Note: the PDK is modified. The flow below ran on IHP SG13G2 with a modified .lib file, in which the cells' delays, pin capacitances and power were randomly rescaled. The results are therefore not those of the original IHP SG13G2. The other PDK files (.lef, .gds, wire RC) are unchanged.

[src/rtl/y_pc_fetch_if.sv]
// ============================================================================
// y_pc_fetch_if : fetch-address handshake and redirect bus
// Revision: 1.0
// ============================================================================
`default_nettype none

interface y_pc_fetch_if #(
    parameter int WIDTH = 32
);
    logic             pc_valid;
    logic [WIDTH-1:0] pc;
    logic             pc_ready;
    logic             redirect_valid;
    logic [WIDTH-1:0] redirect_pc;

    modport master (
        output pc_valid,
        output pc,
        input  pc_ready,
        input  redirect_valid,
        input  redirect_pc
    );

    modport slave (
        input  pc_valid,
        input  pc,
        output pc_ready,
        output redirect_valid,
        output redirect_pc
    );
endinterface

`default_nettype wire

[src/rtl/y_pc_fetch.sv]
// ============================================================================
// y_pc_fetch : PC register, next-PC select and valid/ready issue control
// Revision: 1.0
// ============================================================================
`default_nettype none

module y_pc_fetch #(
    parameter int               WIDTH    = 32,
    parameter logic [WIDTH-1:0] RESET_PC = '0,
    parameter int               STEP     = 4,
    parameter int               CNTW     = 16
) (
    input  wire logic            clk,
    input  wire logic            reset_n,
    input  wire logic            start_i,
    input  wire logic            halt_i,
    y_pc_fetch_if.master         bus,
    output logic [CNTW-1:0]      issued_o,
    output logic                 running_o
);

    localparam logic [WIDTH-1:0] STEP_W = WIDTH'(STEP);

    typedef enum logic [1:0] {
        IDLE   = 2'd0,
        RUN    = 2'd1,
        HALTED = 2'd2
    } state_t;

    state_t           state_q, state_d;
    logic             valid_q, valid_d;
    logic [WIDTH-1:0] pc_q, pc_d;
    logic [CNTW-1:0]  issued_q, issued_d;
    logic             fire;

    assign fire = valid_q & bus.pc_ready;

    always_comb begin
        state_d = state_q;
        case (state_q)
            IDLE:    if (start_i)             state_d = RUN;
            RUN:     if (halt_i)              state_d = HALTED;
            HALTED:  if (start_i && !halt_i)  state_d = RUN;
            default:                          state_d = IDLE;
        endcase

        // Redirect overrides the sequential step even when the old PC is accepted.
        if (bus.redirect_valid) begin
            pc_d = bus.redirect_pc;
        end else if (fire) begin
            pc_d = pc_q + STEP_W;
        end else begin
            pc_d = pc_q;
        end

        issued_d = issued_q + CNTW'(fire);
        valid_d  = (state_d == RUN);
    end

    always_ff @(posedge clk or negedge reset_n) begin
        if (!reset_n) begin
            state_q  <= IDLE;
            valid_q  <= 1'b0;
            pc_q     <= RESET_PC;
            issued_q <= '0;
        end else begin
            state_q  <= state_d;
            valid_q  <= valid_d;
            pc_q     <= pc_d;
            issued_q <= issued_d;
        end
    end

    assign bus.pc_valid = valid_q;
    assign bus.pc       = pc_q;
    assign issued_o     = issued_q;
    assign running_o    = valid_q;

endmodule

`default_nettype wire
[src/flat_wrapper.sv]
// flat-port wrapper written by rule: the top's interface ports become plain ports
module y_pc_fetch_flat 
#(
    parameter int               WIDTH    = 32,
    parameter logic [WIDTH-1:0] RESET_PC = '0,
    parameter int               STEP     = 4,
    parameter int               CNTW     = 16
)
  (clk, reset_n, start_i, halt_i, issued_o, running_o, bus_pc_valid, bus_pc, bus_pc_ready, bus_redirect_valid, bus_redirect_pc);
  y_pc_fetch_if #(.WIDTH(WIDTH)) bus_i ();
  input  wire logic clk;
  input  wire logic reset_n;
  input  wire logic start_i;
  input  wire logic halt_i;
  output logic [CNTW-1:0] issued_o;
  output logic running_o;
  output wire logic [$bits(bus_i.pc_valid)-1:0] bus_pc_valid;
  output wire logic [$bits(bus_i.pc)-1:0] bus_pc;
  input wire logic [$bits(bus_i.pc_ready)-1:0] bus_pc_ready;
  input wire logic [$bits(bus_i.redirect_valid)-1:0] bus_redirect_valid;
  input wire logic [$bits(bus_i.redirect_pc)-1:0] bus_redirect_pc;
  assign bus_pc_valid = bus_i.pc_valid;
  assign bus_pc = bus_i.pc;
  assign bus_i.pc_ready = bus_pc_ready;
  assign bus_i.redirect_valid = bus_redirect_valid;
  assign bus_i.redirect_pc = bus_redirect_pc;
  y_pc_fetch #(.WIDTH(WIDTH), .RESET_PC(RESET_PC), .STEP(STEP), .CNTW(CNTW)) u_core (.clk(clk), .reset_n(reset_n), .start_i(start_i), .halt_i(halt_i), .bus(bus_i), .issued_o(issued_o), .running_o(running_o));
endmodule
[config.mk]
export PLATFORM = ihp-sg13g2
export DESIGN_NAME = y_pc_fetch_flat
export DESIGN_NICKNAME = d
export VERILOG_FILES = /design/src/rtl/y_pc_fetch_if.sv /design/src/rtl/y_pc_fetch.sv /design/src/flat_wrapper.sv
export SDC_FILE = /design/constraint.sdc
export NUM_CORES = 1
export LEC_CHECK = 0
export BUFFER_PORTS_ARGS = -buffer_cell sg13g2_buf_1
export CAP_MARGIN = 10
export CORE_ASPECT_RATIO = 0.75
export CORE_UTILIZATION = 55
export CTS_BUF_LIST = sg13g2_buf_8
export DETAILED_ROUTE_END_ITERATION = 12
export LIB_FILES = /design/modified/sg13g2_stdcell_typ_1p20V_25C.lib
export PLACE_DENSITY = 0.86
export SLEW_MARGIN = 5
export SYNTH_ARGS = -nofsm -noshare
export SYNTH_HDL_FRONTEND = slang
export SYNTH_SLANG_ARGS = --single-unit
[constraint.sdc]
create_clock -name clk -period 4 [get_ports clk]
set_input_delay 0.4 -clock clk [delete_from_list [all_inputs] [get_ports clk]]
set_output_delay 0.4 -clock clk [all_outputs]
set_load 0.03 [all_outputs]
[ihp-sg13g2_excerpts/config.mk]
# From ihp-sg13g2/config.mk (excerpt)
# A value set with ?= is a default, which the design's own settings replace.
export DONT_USE_CELLS += \
sg13g2_lgcp_1 \
sg13g2_sighold \
sg13g2_slgcp_1 \
sg13g2_dfrbp_2
export IO_PLACER_V ?= Metal2
export IO_PLACER_H ?= Metal3
export MIN_ROUTING_LAYER    ?= Metal2
export MAX_ROUTING_LAYER    ?= Metal5
[ihp-sg13g2_excerpts/tech.lef]
# From ihp-sg13g2/lef/sg13g2_tech.lef (excerpt)
LAYER Metal2
  TYPE ROUTING ;
  DIRECTION VERTICAL ;
  PITCH 0.48 ;
  WIDTH 0.20 ;
END Metal2
LAYER Metal3
  TYPE ROUTING ;
  DIRECTION HORIZONTAL ;
  PITCH 0.42 ;
  WIDTH 0.20 ;
END Metal3
LAYER Metal4
  TYPE ROUTING ;
  DIRECTION VERTICAL ;
  PITCH 0.48 ;
  WIDTH 0.20 ;
END Metal4
LAYER Metal5
  TYPE ROUTING ;
  DIRECTION HORIZONTAL ;
  PITCH 0.42 ;
  WIDTH 0.20 ;
END Metal5
# From ihp-sg13g2/lef/sg13g2_stdcell.lef (excerpt)
SITE CoreSite
  CLASS CORE ;
  SIZE 0.48 BY 3.78 ;
END CoreSite
[ihp-sg13g2_excerpts/setRC.tcl]
# From ihp-sg13g2/setRC.tcl (excerpt)
# kohm/um and pF/um, for estimates until the routed wires are extracted.
set_layer_rc -layer Metal2 -resistance 2.53519E-03 -capacitance 1.69121E-04
set_layer_rc -layer Metal3 -resistance 1.54329E-03 -capacitance 1.82832E-04
set_layer_rc -layer Metal4 -resistance 6.31424E-04 -capacitance 1.66454E-04
set_layer_rc -layer Metal5 -resistance 6.84051E-04 -capacitance 8.57431E-05
set_wire_rc -signal -resistance 2.07259E-03 -capacitance 1.73072E-04
set_wire_rc -clock -resistance 2.48603E-03 -capacitance 1.44812E-04
[ihp-sg13g2_excerpts/modified/cells.lib]
/* Modified .lib (not the original IHP SG13G2 values) */
/* Excerpt of the modified library that the flow read. Cells: for some kinds of gate, the type with
   the most instances after synthesis of the first run. Some cells of the worst setup path after
   synthesis of the first run are included. Some of that path's arcs have their delay table, with
   only the index points near the path's slews and loads. The other tables are samples, cut to their
   first index points. Other cells, attributes and tables are omitted. */
/* /design/modified/sg13g2_stdcell_typ_1p20V_25C.lib (modified) */
library (sg13g2_stdcell_typ_1p20V_25C) {
  delay_model : table_lookup;
  capacitive_load_unit (1,pf);
  leakage_power_unit : "1pW";
  time_unit : "1ns";
  voltage_unit : "1V";
  nom_voltage : 1.2;
  power_lut_template (POWER_7x7ds1) {
    variable_1 : input_transition_time;
    variable_2 : total_output_net_capacitance;
  }
  lu_table_template (TIMING_DELAY_7x7ds1) {
    variable_1 : input_net_transition;
    variable_2 : total_output_net_capacitance;
  }
  power_lut_template (passive_POWER_7x1ds1) {
    variable_1 : input_transition_time;
  }
  cell (sg13g2_and2_1) {
    area : 9.072;
    cell_leakage_power : 107.336;
    pin (X) {
      direction : "output";
      function : "(A*B)";
      timing () {
        related_pin : "A";
        timing_sense : positive_unate;
        timing_type : combinational;
        cell_rise (TIMING_DELAY_7x7ds1) {
          index_1 ("0.0186, 0.0966");
          index_2 ("0.001, 0.0234");
          values ( \
            "0.0888387, 0.18101", \
            "0.131973, 0.225448" \
          );
        }
      }
    }
    pin (A) {
      direction : "input";
      capacitance : 0.00330533;
      rise_capacitance : 0.00330768;
      fall_capacitance : 0.00330296;
    }
    pin (B) {
      direction : "input";
      capacitance : 0.00329696;
      rise_capacitance : 0.00336635;
      fall_capacitance : 0.00322756;
    }
  }
  cell (sg13g2_buf_1) {
    area : 7.2576;
    cell_leakage_power : 86.0473;
    pin (X) {
      direction : "output";
      function : "A";
      timing () {
        related_pin : "A";
        timing_sense : positive_unate;
        timing_type : combinational;
        cell_rise (TIMING_DELAY_7x7ds1) {
          index_1 ("0.0186, 0.0966, 0.174");
          index_2 ("0.001, 0.0234, 0.039");
          values ( \
            "0.0661022, 0.153369, 0.211325", \
            "0.110356, 0.198473, 0.256524", \
            "0.138038, 0.227136, 0.285076" \
          );
        }
      }
    }
    pin (A) {
      direction : "input";
      capacitance : 0.00305558;
      rise_capacitance : 0.00309519;
      fall_capacitance : 0.00301597;
    }
  }
  cell (sg13g2_dfrbpq_1) {
    area : 48.9888;
    cell_leakage_power : 382.887;
    pin (Q) {
      direction : "output";
      function : "IQ";
      timing () {
        related_pin : "CLK";
        timing_sense : non_unate;
        timing_type : rising_edge;
        cell_rise (TIMING_DELAY_7x7ds1) {
          index_1 ("0.0186, 0.0966, 0.174");
          index_2 ("0.001, 0.0234, 0.039");
          values ( \
            "0.159438, 0.225987, 0.270169", \
            "0.197761, 0.264896, 0.309197", \
            "0.223943, 0.290955, 0.335244" \
          );
        }
      }
    }
    pin (CLK) {
      direction : "input";
      capacitance : 0.00285277;
      rise_capacitance : 0.00305843;
      fall_capacitance : 0.00261283;
      internal_power () {
        rise_power (passive_POWER_7x1ds1) {
          index_1 ("0.0186, 0.0966, 0.174");
          values ( \
            "0.0104945, 0.0101275, 0.0101526" \
          );
        }
      }
    }
    pin (D) {
      direction : "input";
      capacitance : 0.00146221;
      rise_capacitance : 0.00145182;
      fall_capacitance : 0.00147261;
    }
    pin (RESET_B) {
      direction : "input";
      capacitance : 0.00523926;
      rise_capacitance : 0.00524949;
      fall_capacitance : 0.00523073;
    }
    ff (IQ,IQN) {
      clear : "RESET_B'";
      clocked_on : "CLK";
      next_state : "D";
    }
  }
  cell (sg13g2_inv_1) {
    area : 5.4432;
    cell_leakage_power : 25.8313;
    pin (Y) {
      direction : "output";
      function : "!(A)";
      timing () {
        related_pin : "A";
        timing_sense : negative_unate;
        timing_type : combinational;
        cell_rise (TIMING_DELAY_7x7ds1) {
          index_1 ("0.0186, 0.0966, 0.174");
          index_2 ("0.001, 0.0234");
          values ( \
            "0.0189195, 0.0781051", \
            "0.0366467, 0.117189", \
            "0.0455026, 0.148148" \
          );
        }
      }
    }
    pin (A) {
      direction : "input";
      capacitance : 0.00289612;
      rise_capacitance : 0.00294839;
      fall_capacitance : 0.00284387;
    }
  }
  cell (sg13g2_mux2_1) {
    area : 18.144;
    cell_leakage_power : 160.12;
    pin (X) {
      direction : "output";
      function : "(!S*A0)+(S*A1)";
      timing () {
        related_pin : "A0";
        timing_sense : positive_unate;
        timing_type : combinational;
        cell_rise (TIMING_DELAY_7x7ds1) {
          index_1 ("0.0186, 0.0966");
          index_2 ("0.001, 0.0234");
          values ( \
            "0.0754296, 0.142855", \
            "0.109336, 0.177079" \
          );
        }
      }
    }
    pin (A0) {
      direction : "input";
      capacitance : 0.00339227;
      rise_capacitance : 0.00344407;
      fall_capacitance : 0.00334046;
    }
    pin (A1) {
      direction : "input";
      capacitance : 0.00351922;
      rise_capacitance : 0.00357082;
      fall_capacitance : 0.00346763;
    }
    pin (S) {
      direction : "input";
      capacitance : 0.00616138;
      rise_capacitance : 0.00621784;
      fall_capacitance : 0.00610492;
    }
  }
  cell (sg13g2_nand2_1) {
    area : 7.2576;
    cell_leakage_power : 46.31;
    pin (Y) {
      direction : "output";
      function : "!(A*B)";
      internal_power () {
        related_pin : "B";
        rise_power (POWER_7x7ds1) {
          index_1 ("0.0186, 0.0966, 0.174");
          index_2 ("0.001, 0.0234");
          values ( \
            "0.00132352, 0.00142363", \
            "0.00122002, 0.00133127", \
            "0.00129895, 0.00128942" \
          );
        }
      }
    }
    pin (A) {
      direction : "input";
      capacitance : 0.00415574;
      rise_capacitance : 0.0042158;
      fall_capacitance : 0.00409568;
    }
    pin (B) {
      direction : "input";
      capacitance : 0.00428849;
      rise_capacitance : 0.00445828;
      fall_capacitance : 0.00411869;
    }
  }
  cell (sg13g2_nand3_1) {
    area : 9.072;
    pin (Y) {
      direction : "output";
      function : "!(A*B*C)";
      timing () {
        related_pin : "C";
        timing_sense : negative_unate;
        timing_type : combinational;
        cell_rise (TIMING_DELAY_7x7ds1) {
          index_1 ("0.0186, 0.0966");
          index_2 ("0.001, 0.0234");
          values ( \
            "0.0260509, 0.0795921", \
            "0.0512555, 0.115861" \
          );
        }
      }
    }
    pin (A) {
      direction : "input";
      capacitance : 0.00414687;
      rise_capacitance : 0.00419867;
      fall_capacitance : 0.00409507;
    }
    pin (B) {
      direction : "input";
      capacitance : 0.00433367;
      rise_capacitance : 0.00448547;
      fall_capacitance : 0.00418186;
    }
    pin (C) {
      direction : "input";
      capacitance : 0.00429;
      rise_capacitance : 0.00446436;
      fall_capacitance : 0.00411565;
    }
  }
  cell (sg13g2_nand4_1) {
    area : 10.8864;
    pin (Y) {
      direction : "output";
      function : "!(A*B*C*D)";
      timing () {
        related_pin : "D";
        timing_sense : negative_unate;
        timing_type : combinational;
        cell_fall (TIMING_DELAY_7x7ds1) {
          index_1 ("0.0186, 0.0966, 0.174, 0.3294");
          index_2 ("0.001, 0.0234");
          values ( \
            "0.0688537, 0.216539", \
            "0.090299, 0.240688", \
            "0.104995, 0.260152", \
            "0.126567, 0.293832" \
          );
        }
      }
    }
    pin (A) {
      direction : "input";
      capacitance : 0.00413428;
      rise_capacitance : 0.00417956;
      fall_capacitance : 0.004089;
    }
    pin (B) {
      direction : "input";
      capacitance : 0.00433489;
      rise_capacitance : 0.00447405;
      fall_capacitance : 0.00419571;
    }
    pin (C) {
      direction : "input";
      capacitance : 0.00436186;
      rise_capacitance : 0.00451932;
      fall_capacitance : 0.0042044;
    }
    pin (D) {
      direction : "input";
      capacitance : 0.00431905;
      rise_capacitance : 0.00449463;
      fall_capacitance : 0.00414348;
    }
  }
  cell (sg13g2_nor2_1) {
    area : 7.2576;
    cell_leakage_power : 46.4372;
    pin (Y) {
      direction : "output";
      function : "!(A+B)";
    }
    pin (A) {
      direction : "input";
      capacitance : 0.00398329;
      rise_capacitance : 0.00394596;
      fall_capacitance : 0.00402063;
    }
    pin (B) {
      direction : "input";
      capacitance : 0.00382397;
      rise_capacitance : 0.00392053;
      fall_capacitance : 0.0037274;
    }
  }
  cell (sg13g2_nor4_2) {
    area : 21.7728;
    pin (Y) {
      direction : "output";
      function : "!(A+B+C+D)";
      timing () {
        related_pin : "A";
        timing_sense : negative_unate;
        timing_type : combinational;
        cell_rise (TIMING_DELAY_7x7ds1) {
          index_1 ("0.0966, 0.174, 0.3294");
          index_2 ("0.001, 0.0468");
          values ( \
            "0.151693, 0.457453", \
            "0.170179, 0.479136", \
            "0.19529, 0.517231" \
          );
        }
      }
    }
    pin (A) {
      direction : "input";
      capacitance : 0.00754413;
      rise_capacitance : 0.00745698;
      fall_capacitance : 0.00763127;
    }
    pin (B) {
      direction : "input";
      capacitance : 0.00748948;
      rise_capacitance : 0.00746675;
      fall_capacitance : 0.0075122;
    }
    pin (C) {
      direction : "input";
      capacitance : 0.0074304;
      rise_capacitance : 0.0074672;
      fall_capacitance : 0.0073936;
    }
    pin (D) {
      direction : "input";
      capacitance : 0.0072495;
      rise_capacitance : 0.00749147;
      fall_capacitance : 0.00700753;
    }
  }
  cell (sg13g2_o21ai_1) {
    area : 9.072;
    cell_leakage_power : 65.8528;
    pin (Y) {
      direction : "output";
      function : "!((A1+A2)*B1)";
      timing () {
        related_pin : "A1";
        timing_sense : negative_unate;
        timing_type : combinational;
        cell_rise (TIMING_DELAY_7x7ds1) {
          index_1 ("0.0186, 0.0966");
          index_2 ("0.001, 0.0234");
          values ( \
            "0.0855571, 0.286243", \
            "0.122046, 0.327721" \
          );
        }
      }
    }
    pin (A1) {
      direction : "input";
      capacitance : 0.00380985;
      rise_capacitance : 0.00391452;
      fall_capacitance : 0.00370518;
    }
    pin (A2) {
      direction : "input";
      capacitance : 0.00377488;
      rise_capacitance : 0.00398612;
      fall_capacitance : 0.00356364;
    }
    pin (B1) {
      direction : "input";
      capacitance : 0.00362688;
      rise_capacitance : 0.00372857;
      fall_capacitance : 0.00352519;
    }
  }
  cell (sg13g2_or4_1) {
    area : 14.5152;
    cell_leakage_power : 110.457;
    pin (X) {
      direction : "output";
      function : "(A+B+C+D)";
      timing () {
        related_pin : "C";
        timing_sense : positive_unate;
        timing_type : combinational;
        cell_fall (TIMING_DELAY_7x7ds1) {
          index_1 ("0.0186, 0.0966, 0.174");
          index_2 ("0.001, 0.0234");
          values ( \
            "0.23772, 0.361614", \
            "0.274367, 0.399174", \
            "0.30492, 0.430949" \
          );
        }
      }
    }
    pin (A) {
      direction : "input";
      capacitance : 0.00326069;
      rise_capacitance : 0.00327729;
      fall_capacitance : 0.0032441;
    }
    pin (B) {
      direction : "input";
      capacitance : 0.00314641;
      rise_capacitance : 0.00319064;
      fall_capacitance : 0.0031022;
    }
    pin (C) {
      direction : "input";
      capacitance : 0.00310513;
      rise_capacitance : 0.00316937;
      fall_capacitance : 0.00304091;
    }
    pin (D) {
      direction : "input";
      capacitance : 0.00300169;
      rise_capacitance : 0.00313308;
      fall_capacitance : 0.00287029;
    }
  }
  cell (sg13g2_xor2_1) {
    area : 14.5152;
    cell_leakage_power : 144.157;
    pin (X) {
      direction : "output";
      function : "(A^B)";
      timing () {
        related_pin : "A";
        timing_sense : non_unate;
        timing_type : combinational;
        cell_rise (TIMING_DELAY_7x7ds1) {
          index_1 ("0.0186, 0.0966, 0.174");
          index_2 ("0.001, 0.0234");
          values ( \
            "0.0540281, 0.175414", \
            "0.0803524, 0.205866", \
            "0.096462, 0.2315" \
          );
        }
      }
      internal_power () {
        related_pin : "B";
        rise_power (POWER_7x7ds1) {
          index_1 ("0.0186, 0.0966");
          index_2 ("0.001, 0.0234");
          values ( \
            "0.00794106, 0.00747315", \
            "0.00716229, 0.00710025" \
          );
        }
      }
    }
    pin (A) {
      direction : "input";
      capacitance : 0.0063198;
      rise_capacitance : 0.00639502;
      fall_capacitance : 0.00624457;
    }
    pin (B) {
      direction : "input";
      capacitance : 0.00564917;
      rise_capacitance : 0.00573845;
      fall_capacitance : 0.0055599;
    }
  }
}
Results with the modified .lib:
# Use of the excerpt's cells after synthesis of the first run
[synth_cell_usage]
columns = ["cell", "n", "area_um2"]
rows = [
  ["dfrbpq_1", 50, 2449.4],
  ["nand2_1", 48, 348.4],
  ["o21ai_1", 33, 299.4],
  ["xor2_1", 26, 377.4],
  ["nand4_1", 17, 185.1],
  ["nand3_1", 13, 117.9],
  ["buf_1", 9, 65.3],
  ["and2_1", 6, 54.4],
  ["nor2_1", 4, 29.0],
  ["nor4_2", 3, 65.3],
  ["mux2_1", 2, 36.3],
  ["or4_1", 2, 29.0],
  ["inv_1", 2, 10.9],
  ["other types (12)", 35, 471.7],
  ["total", 250, 4539.6],
]

# Slew, load and delay along the worst setup path after synthesis of the first run
# OpenSTA, ideal clock, no wires.
[synth_path_start]
kind = "input to register"
port_arrival_ns = 0.4000
[synth_path_arcs]
columns = ["cell", "arc", "edge_in_out", "in_slew_ns", "output_load_pF", "cell_delay_ns"]
rows = [
  ["nand4_1", "D -> Y", "rise -> fall", 0.0000, 0.0233, 0.2100],
  ["nor4_2", "A -> Y", "fall -> rise", 0.2559, 0.0162, 0.2886],
  ["nand4_1", "D -> Y", "rise -> fall", 0.2316, 0.0123, 0.1936],
  ["or4_1", "C -> X", "fall -> fall", 0.1554, 0.0041, 0.3151],
  ["nand3_1", "C -> Y", "fall -> rise", 0.0670, 0.0014, 0.0429],
]
[synth_path_end]
arrival_ns = 1.4501
required_ns = 3.8788
setup_slack_ns = 2.4288

Results with the modified .lib:
==> results by group, run 1 <==
Critical path
  • CP endpoint kind: register
  • Slowest cell on the critical path: or4_1
  • Crit path max fanout: 7
  • CP Buf/Inv Count: 2
  • Cell mode on critical path: buf_1
  • Crit Path Class: register to register
  • Crit path from: u_core.bus.pc[9]
  • R2R Setup Slk: 2.17 ns
  • FF-to-FF Start: u_core.bus.pc[9]
  • CP arrival: roughly 2.0 ns
  • Top delay family on crit path: simple AND/OR/NAND/NOR gates
  • Slowest stage delay, CP: 0.34 ns
  • Crit-path cells: nand2_1 > nor3_2 > buf_1 > buf_1 > nand4_1 > or4_1 > nand3_1
  • Critical path data required time: between 4 and 5 ns
  • Startpoint Class: register

Placed design
  • Detailed Place HPWL: approximately 7.2 mm
  • Cells after DPL: about 350
  • Placer Congestion: around 0.56
  • Port buffer count: 87

Floorplanning
  • Die X: ~140 um
  • Core area: approximately 8000 um2
  • I/O pin count: 88
  • Die area: between 15000 and 20000 um2
  • Standard-cell row count: 20
  • Die height: around 110 um
  • Initial core utilization: 57.39%
  • Tap Cells: 0

Run
  • Max-cap viol count: 0

Detailed routing
  • Via-to-Cell Ratio: between 5 and 6
  • DR DRC count: 0
  • Drt total wl: 8.842 mm
  • Pre-antenna DRT Iters: 4
  • Starting DRC count in detailed routing: ~140
  • Routed wire length per instance: 24.49 um
  • Post-DRT Antenna Nets: 0
  • Routed vias: 2036

Power
  • Total Power: roughly 0.0012 W
  • Pwr/cell area: about 230 nW/um2
  • Pleak: 149.1 nW
  • Worst vdd ir: approximately 4400 uV

Global route
  • Largest net degree at the start of global routing: 9
  • Metal3 Track Usage GR: around an eighth
  • First-pass GRT wire length: between 10 and 15 mm
  • Metal4 Use GR: 0%
  • Vias in the first global route: between 2000 and 2500
  • GRT Max-Usage Layer: Metal2
  • Gr ovfl total: 0
  • Initial antenna violation count: 0
  • Metal2 Use GR: between 20% and 30%
  • Total track usage: around 8.0%

Synthesis
  • Synthesized area per cell: 18.16 um2
  • Top_reg_cell synth: dfrbpq_1
  • Synth top area cells: dfrbpq_1, xor2_1, nand2_1, o21ai_1, xnor2_1
  • Synthesized net count: 288
  • Most common cell in the synthesized netlist: dfrbpq_1
  • Top cells by instance count after synthesis: dfrbpq_1, nand2_1, o21ai_1
  • Yosys warnings: 1
  • Seq/Total Area, Yosys: a little over half
  • Post-synthesis cell count: 250
  • Area leader, netlist: dfrbpq_1
  • Synth top area share: ~54%
  • Yosys reg bits: 50
  • Mapped Area: roughly 4500 um2
  • Synth cell types: 25

Finish
  • Layout area overhead: 20.22%
  • Register area: 2449 um2
  • Fin cells: approximately 360
  • Post-layout util: between 60 and 70%
  • Number of fill cells: 389
  • Fraction of final layout cells sized beyond drive strength 1: under 10%
  • Diodes inserted: 0
  • Multi-input gate area in the final layout: about 2000 um2
  • Net count, final: 395

Clocking
  • CTS tree: done
  • Clock latency on the worst-skew pair: 0.27 ns
  • Clock sink count: 50
  • Number of buffers created by CTS: 9
  • H-tree levels: 3
  • Hold_buf cts: 0
  • CTS Root Cell: buf_8
  • Number of setup buffers added after CTS: 0
  • Post-CTS Resized: 0
  • Clk buf depth: 2
  • Clock transition at path regs: around 0.04 ns

Timing
  • Crit share post-route: roughly 46%
  • Clk_skew: 0.004864 ns
  • Fin crit period: 1.832 ns
  • Slew Viols, Final: 0
  • # setup viols final: 0
  • Fmax: between 0.5 and 0.6 GHz
  • Worst-margin pin slew: 0.4584 ns
  • Worst slew margin: 81.72%
  • Hold Vio Cnt, Final: 0
  • Max-fanout violation count: 0
  • TNS Setup: 0 ns
  • Unrepaired setup endpoints after global routing: false

Worst hold path
  • Hold WC Path Type: register to register
  • Hold Path Origin: u_core.issued_o[15]

Outcome
  • Result of the run: completed
-- sequential cells by signal (all words and copies together), names as in the netlist --
name / flops
u_core.bus.pc: 32
u_core.issued_o: 16
u_core.bus.pc_valid: 1
u_core.state_q: 1
-- cell type report --
type / count / area share, %
clock inverters: 6 / 0.5984
clock buffers: 9 / 3.890
flip-flops and latches: 50 / 44.88
multi-input cells: 187 / 36.20
repair buffers: 107 / 14.23
inverters: 2 / 0.1995
-- per-layer routing --
| layer | vias to the layer above | routed length, um |
|---|---|---|
| Metal4 | 0 | 151 |
| Metal5 | - | 0 |
| Metal2 | 888 | 4576 |
| Metal3 | 30 | 4114 |
| Metal1 | 1118 | - |
-- cell families (layout without fill, tap and decap cells) --
kind of cell	after synthesis	after routing	share of synthesized area [%]
DFF	50	50	53.96
and+or+nand+nor	108	108	22.06
muxes	2	2	0.7994
AOI/OAI and AO/OA	33	33	6.595
xor gates and xnor gates	44	44	14.07
buffers and inverters	13	124	2.518
-- worst paths after layout --
path / end / cells after the start
setup / recovery: u_core.bus.pc[31] / 7
hold / removal: u_core.issued_o[15] / 1
max in group asynchronous: u_core.bus.pc[15] / 4
min in group asynchronous: u_core.issued_o[14] / 1
hold reg to reg: u_core.issued_o[15] / 1
setup reg to reg: u_core.bus.pc[31] / 7
-- through the flow --
stage	area (um2)	hold slack (ns)	worst slack, ns
after floorplan	4540	0.3050	2.429
after global placement	5213	0.2726	1.944
after detailed placement	5213	0.2801	1.925
after CTS	5458	0.2933	2.185
after global routing	5458	0.3005	2.021
final	5458	0.2957	2.168
-- power by group --
part	total, W	internal [W]	switching (W)
combinational	0.000205	0.0000607	0.000144
sequential	0.000775	0.000720	0.0000559
clock	0.000258	0.000125	0.000133
-- cells in the final DEF (no fill, tap or decap), drive strengths merged --
| cell type | netlist | final |
|---|---|---|
| and2 | 6 | 6 |
| and3 | 2 | 2 |
| and4 | 3 | 3 |
| buf | 11 | 116 |
| dfrbpq | 50 | 50 |
| inv | 2 | 8 |
| mux2 | 2 | 2 |
| nand2 | 48 | 48 |
| nand2b | 2 | 2 |
| nand3 | 13 | 13 |
| nand3b | 1 | 1 |
| nand4 | 17 | 17 |
| nor2 | 4 | 4 |
| nor2b | 2 | 2 |
| nor3 | 4 | 4 |
| nor4 | 3 | 3 |
| o21ai | 33 | 33 |
| or2 | 1 | 1 |
| or4 | 2 | 2 |
| xnor2 | 18 | 18 |
| xor2 | 26 | 26 |
Note: power is estimated with default switching activity, not from simulation.
==> run 2: changes to the inputs <==
--- a/config.mk
+++ b/config.mk
@@ -5,14 +5,15 @@
 export SDC_FILE = /design/constraint.sdc
 export NUM_CORES = 1
 export LEC_CHECK = 0
+export ABC_AREA = 1
 export BUFFER_PORTS_ARGS = -buffer_cell sg13g2_buf_1
 export CAP_MARGIN = 10
 export CORE_ASPECT_RATIO = 0.75
-export CORE_UTILIZATION = 55
+export CORE_UTILIZATION = 53
 export CTS_BUF_LIST = sg13g2_buf_8
 export DETAILED_ROUTE_END_ITERATION = 12
 export LIB_FILES = /design/modified/sg13g2_stdcell_typ_1p20V_25C.lib
-export PLACE_DENSITY = 0.86
+export PLACE_DENSITY = 0.83
 export SLEW_MARGIN = 5
 export SYNTH_ARGS = -nofsm -noshare
 export SYNTH_HDL_FRONTEND = slang
==> constraint.sdc (replaced) <==
create_clock -name clk -period 1.8 [get_ports clk]
set_input_delay 0.18 -clock clk [delete_from_list [all_inputs] [get_ports clk]]
set_output_delay 0.18 -clock clk [all_outputs]
set_load 0.03 [all_outputs]
Results with the modified .lib:
==> run 2 against run 1 <==
Effect of this change: the run now ends with negative setup slack unresolved; flip-flop and latch count did not move; combinational power rose to 3.7 times the previous value; final cell count rose by 34%; clock-buffer cell count did not move; area after synthesis rose by 3.2%; wire length rose by 21%; first-iteration DRC count rose by 28%; critical path type unchanged; largest cell class unchanged.
==> results by group, run 2 <==
Outcome
  • Result of the run: finished, violations left
  • Failing checks: negative setup slack

Synthesis
  • Top cells by instance count after synthesis: nand2_1, dfrbpq_1, nand3_1
  • Mapped Area: 4685 um2 (+3.2%)
  • Most common cell in the synthesized netlist: nand2_1
  • Top_reg_cell synth: dfrbpq_1
  • Synth top area cells: dfrbpq_1, nand2_1, nand3_1, xnor2_1, nand4_1
  • Area leader, netlist: dfrbpq_1
  • Synthesized area per cell: 15.67 um2 (-14%)
  • Synthesized net count: 337 (+17%)
  • Yosys reg bits: 50 (unchanged)
  • Yosys warnings: 1 (unchanged)
  • Seq/Total Area, Yosys: 52.29% (-1.7 points)
  • Post-synthesis cell count: 299 (+20%)
  • Synth cell types: 20 (-20%)
  • Synth top area share: 52.29% (-1.7 points)

Global route
  • Largest net degree at the start of global routing: 9 (unchanged)
  • Gr ovfl total: 0 (unchanged)
  • Initial antenna violation count: 0 (unchanged)
  • Total track usage: 9.140% (+1.1 points)
  • Vias in the first global route: 2744 (+25%)
  • First-pass GRT wire length: 17.41 mm (+24%)

Floorplanning
  • I/O pin count: 88 (unchanged)
  • Tap Cells: 0 (unchanged)
  • Die height: 116.4 um (+2.4%)
  • Die X: 143.6 um (+2.6%)
  • Die area: 16710 um2 (+5.1%)
  • Initial core utilization: 54.65% (-2.7 points)
  • Core area: 8573 um2 (+8.4%)
  • Standard-cell row count: 21 (+5.0%)

Timing
  • TNS Setup: -2.723 ns (-2.723 ns)
  • Clk_skew: 0.006701 ns (+0.001836 ns)
  • Slew Viols, Final: 0 (unchanged)
  • Crit share post-route: 120.3% (+75 points)
  • Unrepaired setup endpoints after global routing: true
  • Fmax: 0.4617 GHz (-15%)
  • Worst-margin pin slew: 0.3368 ns (-0.1215 ns)
  • Max-fanout violation count: 0 (unchanged)
  • Worst slew margin: 86.57% (+4.8 points)
  • Fin crit period: 2.166 ns (+0.3338 ns)
  • Setup ws final: -0.3659 ns (-2.534 ns)
  • # setup viols final: 12 (+12)
  • Hold Vio Cnt, Final: 0 (unchanged)

Finish
  • Most frequent cells in the layout: buf_1, nand2_1, dfrbpq_1, nand3_1, inv_1
  • Number of fill cells: 420 (+8.0%)
  • Diodes inserted: 0 (unchanged)
  • Net count, final: 519 (+31%)
  • Layout area overhead: 33.62%
  • Largest register FFs: 32 (unchanged)
  • Fraction of final layout cells sized beyond drive strength 1: 9.278% (+5.4 points)
  • Commonest non-fill, non-tap cell in the layout: buf_1

Detailed routing
  • Via-to-Cell Ratio: 5.359 (-5.0%)
  • Drt total wl: 10.71 mm (+21%)
  • Routed wire length per instance: 22.08 um (-9.9%)
  • Pre-antenna DRT Iters: 4 (unchanged)
  • Routed vias: 2599 (+28%)
  • DR DRC count: 0 (unchanged)
  • Post-DRT Antenna Nets: 0 (unchanged)
  • Starting DRC count in detailed routing: 181 (+28%)

Critical path
  • Critical path data required time: 1.95 ns (-2.21 ns)
  • Slowest stage delay, CP: 0.20 ns (-0.14 ns)
  • Crit-path cells: nand3_1 > nor2b_1 > nand4_1 > nor2b_2 > nand4_1 > nor2b_1 > nand4_1 > nor2b_1 > nand4_1 > nor2b_1 > nand4_1 > nor2b_1 > nand4_1 > nand2_1 > nand3_1 > nand2_1
  • Cell mode on critical path: nand4_1
  • Top delay family on crit path: simple AND/OR/NAND/NOR gates
  • Startpoint Class: register
  • R2R Setup Slk: -0.37 ns (-2.53 ns)
  • CP arrival: 2.32 ns (+0.33 ns)
  • Crit Path Class: register to register
  • Crit path max fanout: 3 (-4)
  • Slowest cell on the critical path: dfrbpq_2
  • CP endpoint kind: register
  • CP Buf/Inv Count: 0 (-2)

Clocking
  • H-tree levels: 3 (unchanged)
  • CTS Root Cell: buf_8
  • Clock latency on the worst-skew pair: 0.27 ns (about the same)
  • CTS tree: done
  • Number of buffers created by CTS: 9 (unchanged)
  • Clk buf depth: 2 (unchanged)
  • Clock sink count: 50 (unchanged)
  • Clock transition at path regs: 0.05 ns (about the same)

Placed design
  • Pre-CTS setup slack: -0.3161 ns (-2.241 ns)
  • Placer Congestion: 0.5236 (-6.1%)
  • Detailed Place HPWL: 8.219 mm (+15%)
  • Port buffer count: 87 (unchanged)

Power
  • Part of the power in registers: 57.9% (-4.8 points)
  • Comb power frac: 24.1% (+7.6 points)
  • Clock power share: 18.0% (-2.8 points)
  • Worst vdd ir: 5760 uV (+30%)
  • Switching part of the total: 30.93% (+4.0 points)
  • Pleak: 142.7 nW (-4.3%)
  • Sw power: 0.0009814 W (+190%)
  • Pwr/cell area: 506.9 nW/um2 (+120%)
  • Int Pwr: 0.002192 W (+140%)

Run
  • Max-cap viol count: 0 (unchanged)

Worst hold path
  • Hold WC Path Type: primary input to register
-- run 2: changes by cell type in the layout (fill, tap and decap cells not counted), sizes merged, moves of 5 or more --
cell    previous run  this run
a21o               0         5
nand2b             2        18
nor2b              2        13
nand2             48        75
and2               6         0
nand3             13        45
o21ai             33        11
buf              116       188
xor2              26         7
inv                8        30
-- run 2: kinds of logic after synthesis --
| family | Yosys count | share of synthesized area, % |
|---|---|---|
| AND/OR/NAND/NOR | 175 | 31.87 |
| flip-flops | 50 | 52.29 |
| buffers and inverters | 32 | 4.105 |
| XOR/XNOR | 21 | 6.507 |
| AO/OA/AOI/OAI | 17 | 3.679 |
| multiplexers | 4 | 1.549 |
-- run 2: power by group through the flow --
stage / clock network (W) / logic, W / registers (W)
4_1_cts: 0.000583 / 0.000767 / 0.00183
3_3_place_gp: 0 / 0.000732 / 0.00184
2_1_floorplan: 0 / 0.000302 / 0.00202
6_report: 0.000572 / 0.000764 / 0.00184
3_5_place_dp: 0 / 0.000755 / 0.00185
5_1_grt: 0.000630 / 0.000835 / 0.00186
-- run 2: worst paths after layout --
check                                    start             endpoint  cells after the start
min reg2reg                u_core.issued_o[15]  u_core.issued_o[15]                      1
max reg2reg                   u_core.bus.pc[4]    u_core.bus.pc[31]                     16
min                        bus_redirect_pc[11]    u_core.bus.pc[11]                      3
min in group asynchronous              reset_n  u_core.issued_o[13]                      1
max                           u_core.bus.pc[4]    u_core.bus.pc[31]                     16
max in group asynchronous              reset_n   u_core.issued_o[4]                      3
-- run 2: worst reg2reg max path, stage delays in order (launching register included) --
cell and delay, ns:
dfrbpq_2 0.20, nand3_1 0.12, nor2b_1 0.14, nand4_1 0.16, nor2b_2 0.12, nand4_1 0.13
nor2b_1 0.11, nand4_1 0.13, nor2b_1 0.12, nand4_1 0.12, nor2b_1 0.12, nand4_1 0.13
nor2b_1 0.11, nand4_1 0.14, nand2_1 0.06, nand3_1 0.08, nand2_1 0.04
-- run 2: layout make-up --
| class | instances | area [um2] | share of cell area [%] |
|---|---|---|---|
| Clock inverter | 6 | 32.66 | 0.5217 |
| Multi-Input combinational cell | 217 | 2090 | 33.39 |
| Inverter | 24 | 143.3 | 2.290 |
| Timing Repair Buffer | 179 | 1325 | 21.16 |
| Sequential cell | 50 | 2457 | 39.25 |
| Clock buffer | 9 | 212.3 | 3.391 |
-- run 2: repair_timing --
action                                  in CTS  in global routing
endpoints found under the setup margin      10                 22
setup buffers                               43                 13
pin swaps                                    7                  9
hold buffers                                 0                  0
gates resized for setup                      5                  9
-- run 2: per-stage QoR --
step	utilization [%]	instance area [um2]	cells	power, W	hold WS (ns)
floorplan	-	4714	299	0.002325	0.2789
global route	73.02	6260	485	0.003324	0.09091
detailed placement	67.49	5786	444	0.002601	0.2750
CTS	74.05	6349	501	0.003183	0.09386
global placement	67.49	5786	444	0.002572	0.2715
finish	73.02	6260	485	0.003173	0.1026
-- run 2: metal layers --
metal	up-vias	GRT usage, %	share of wire, %	wire (um)
Metal4	2	0.4302	5.4	578
Metal1	1387	-	-	-
Metal3	93	14.51	45	4787
Metal2	1117	22.40	50	5327
Metal5	-	0	0.13	14
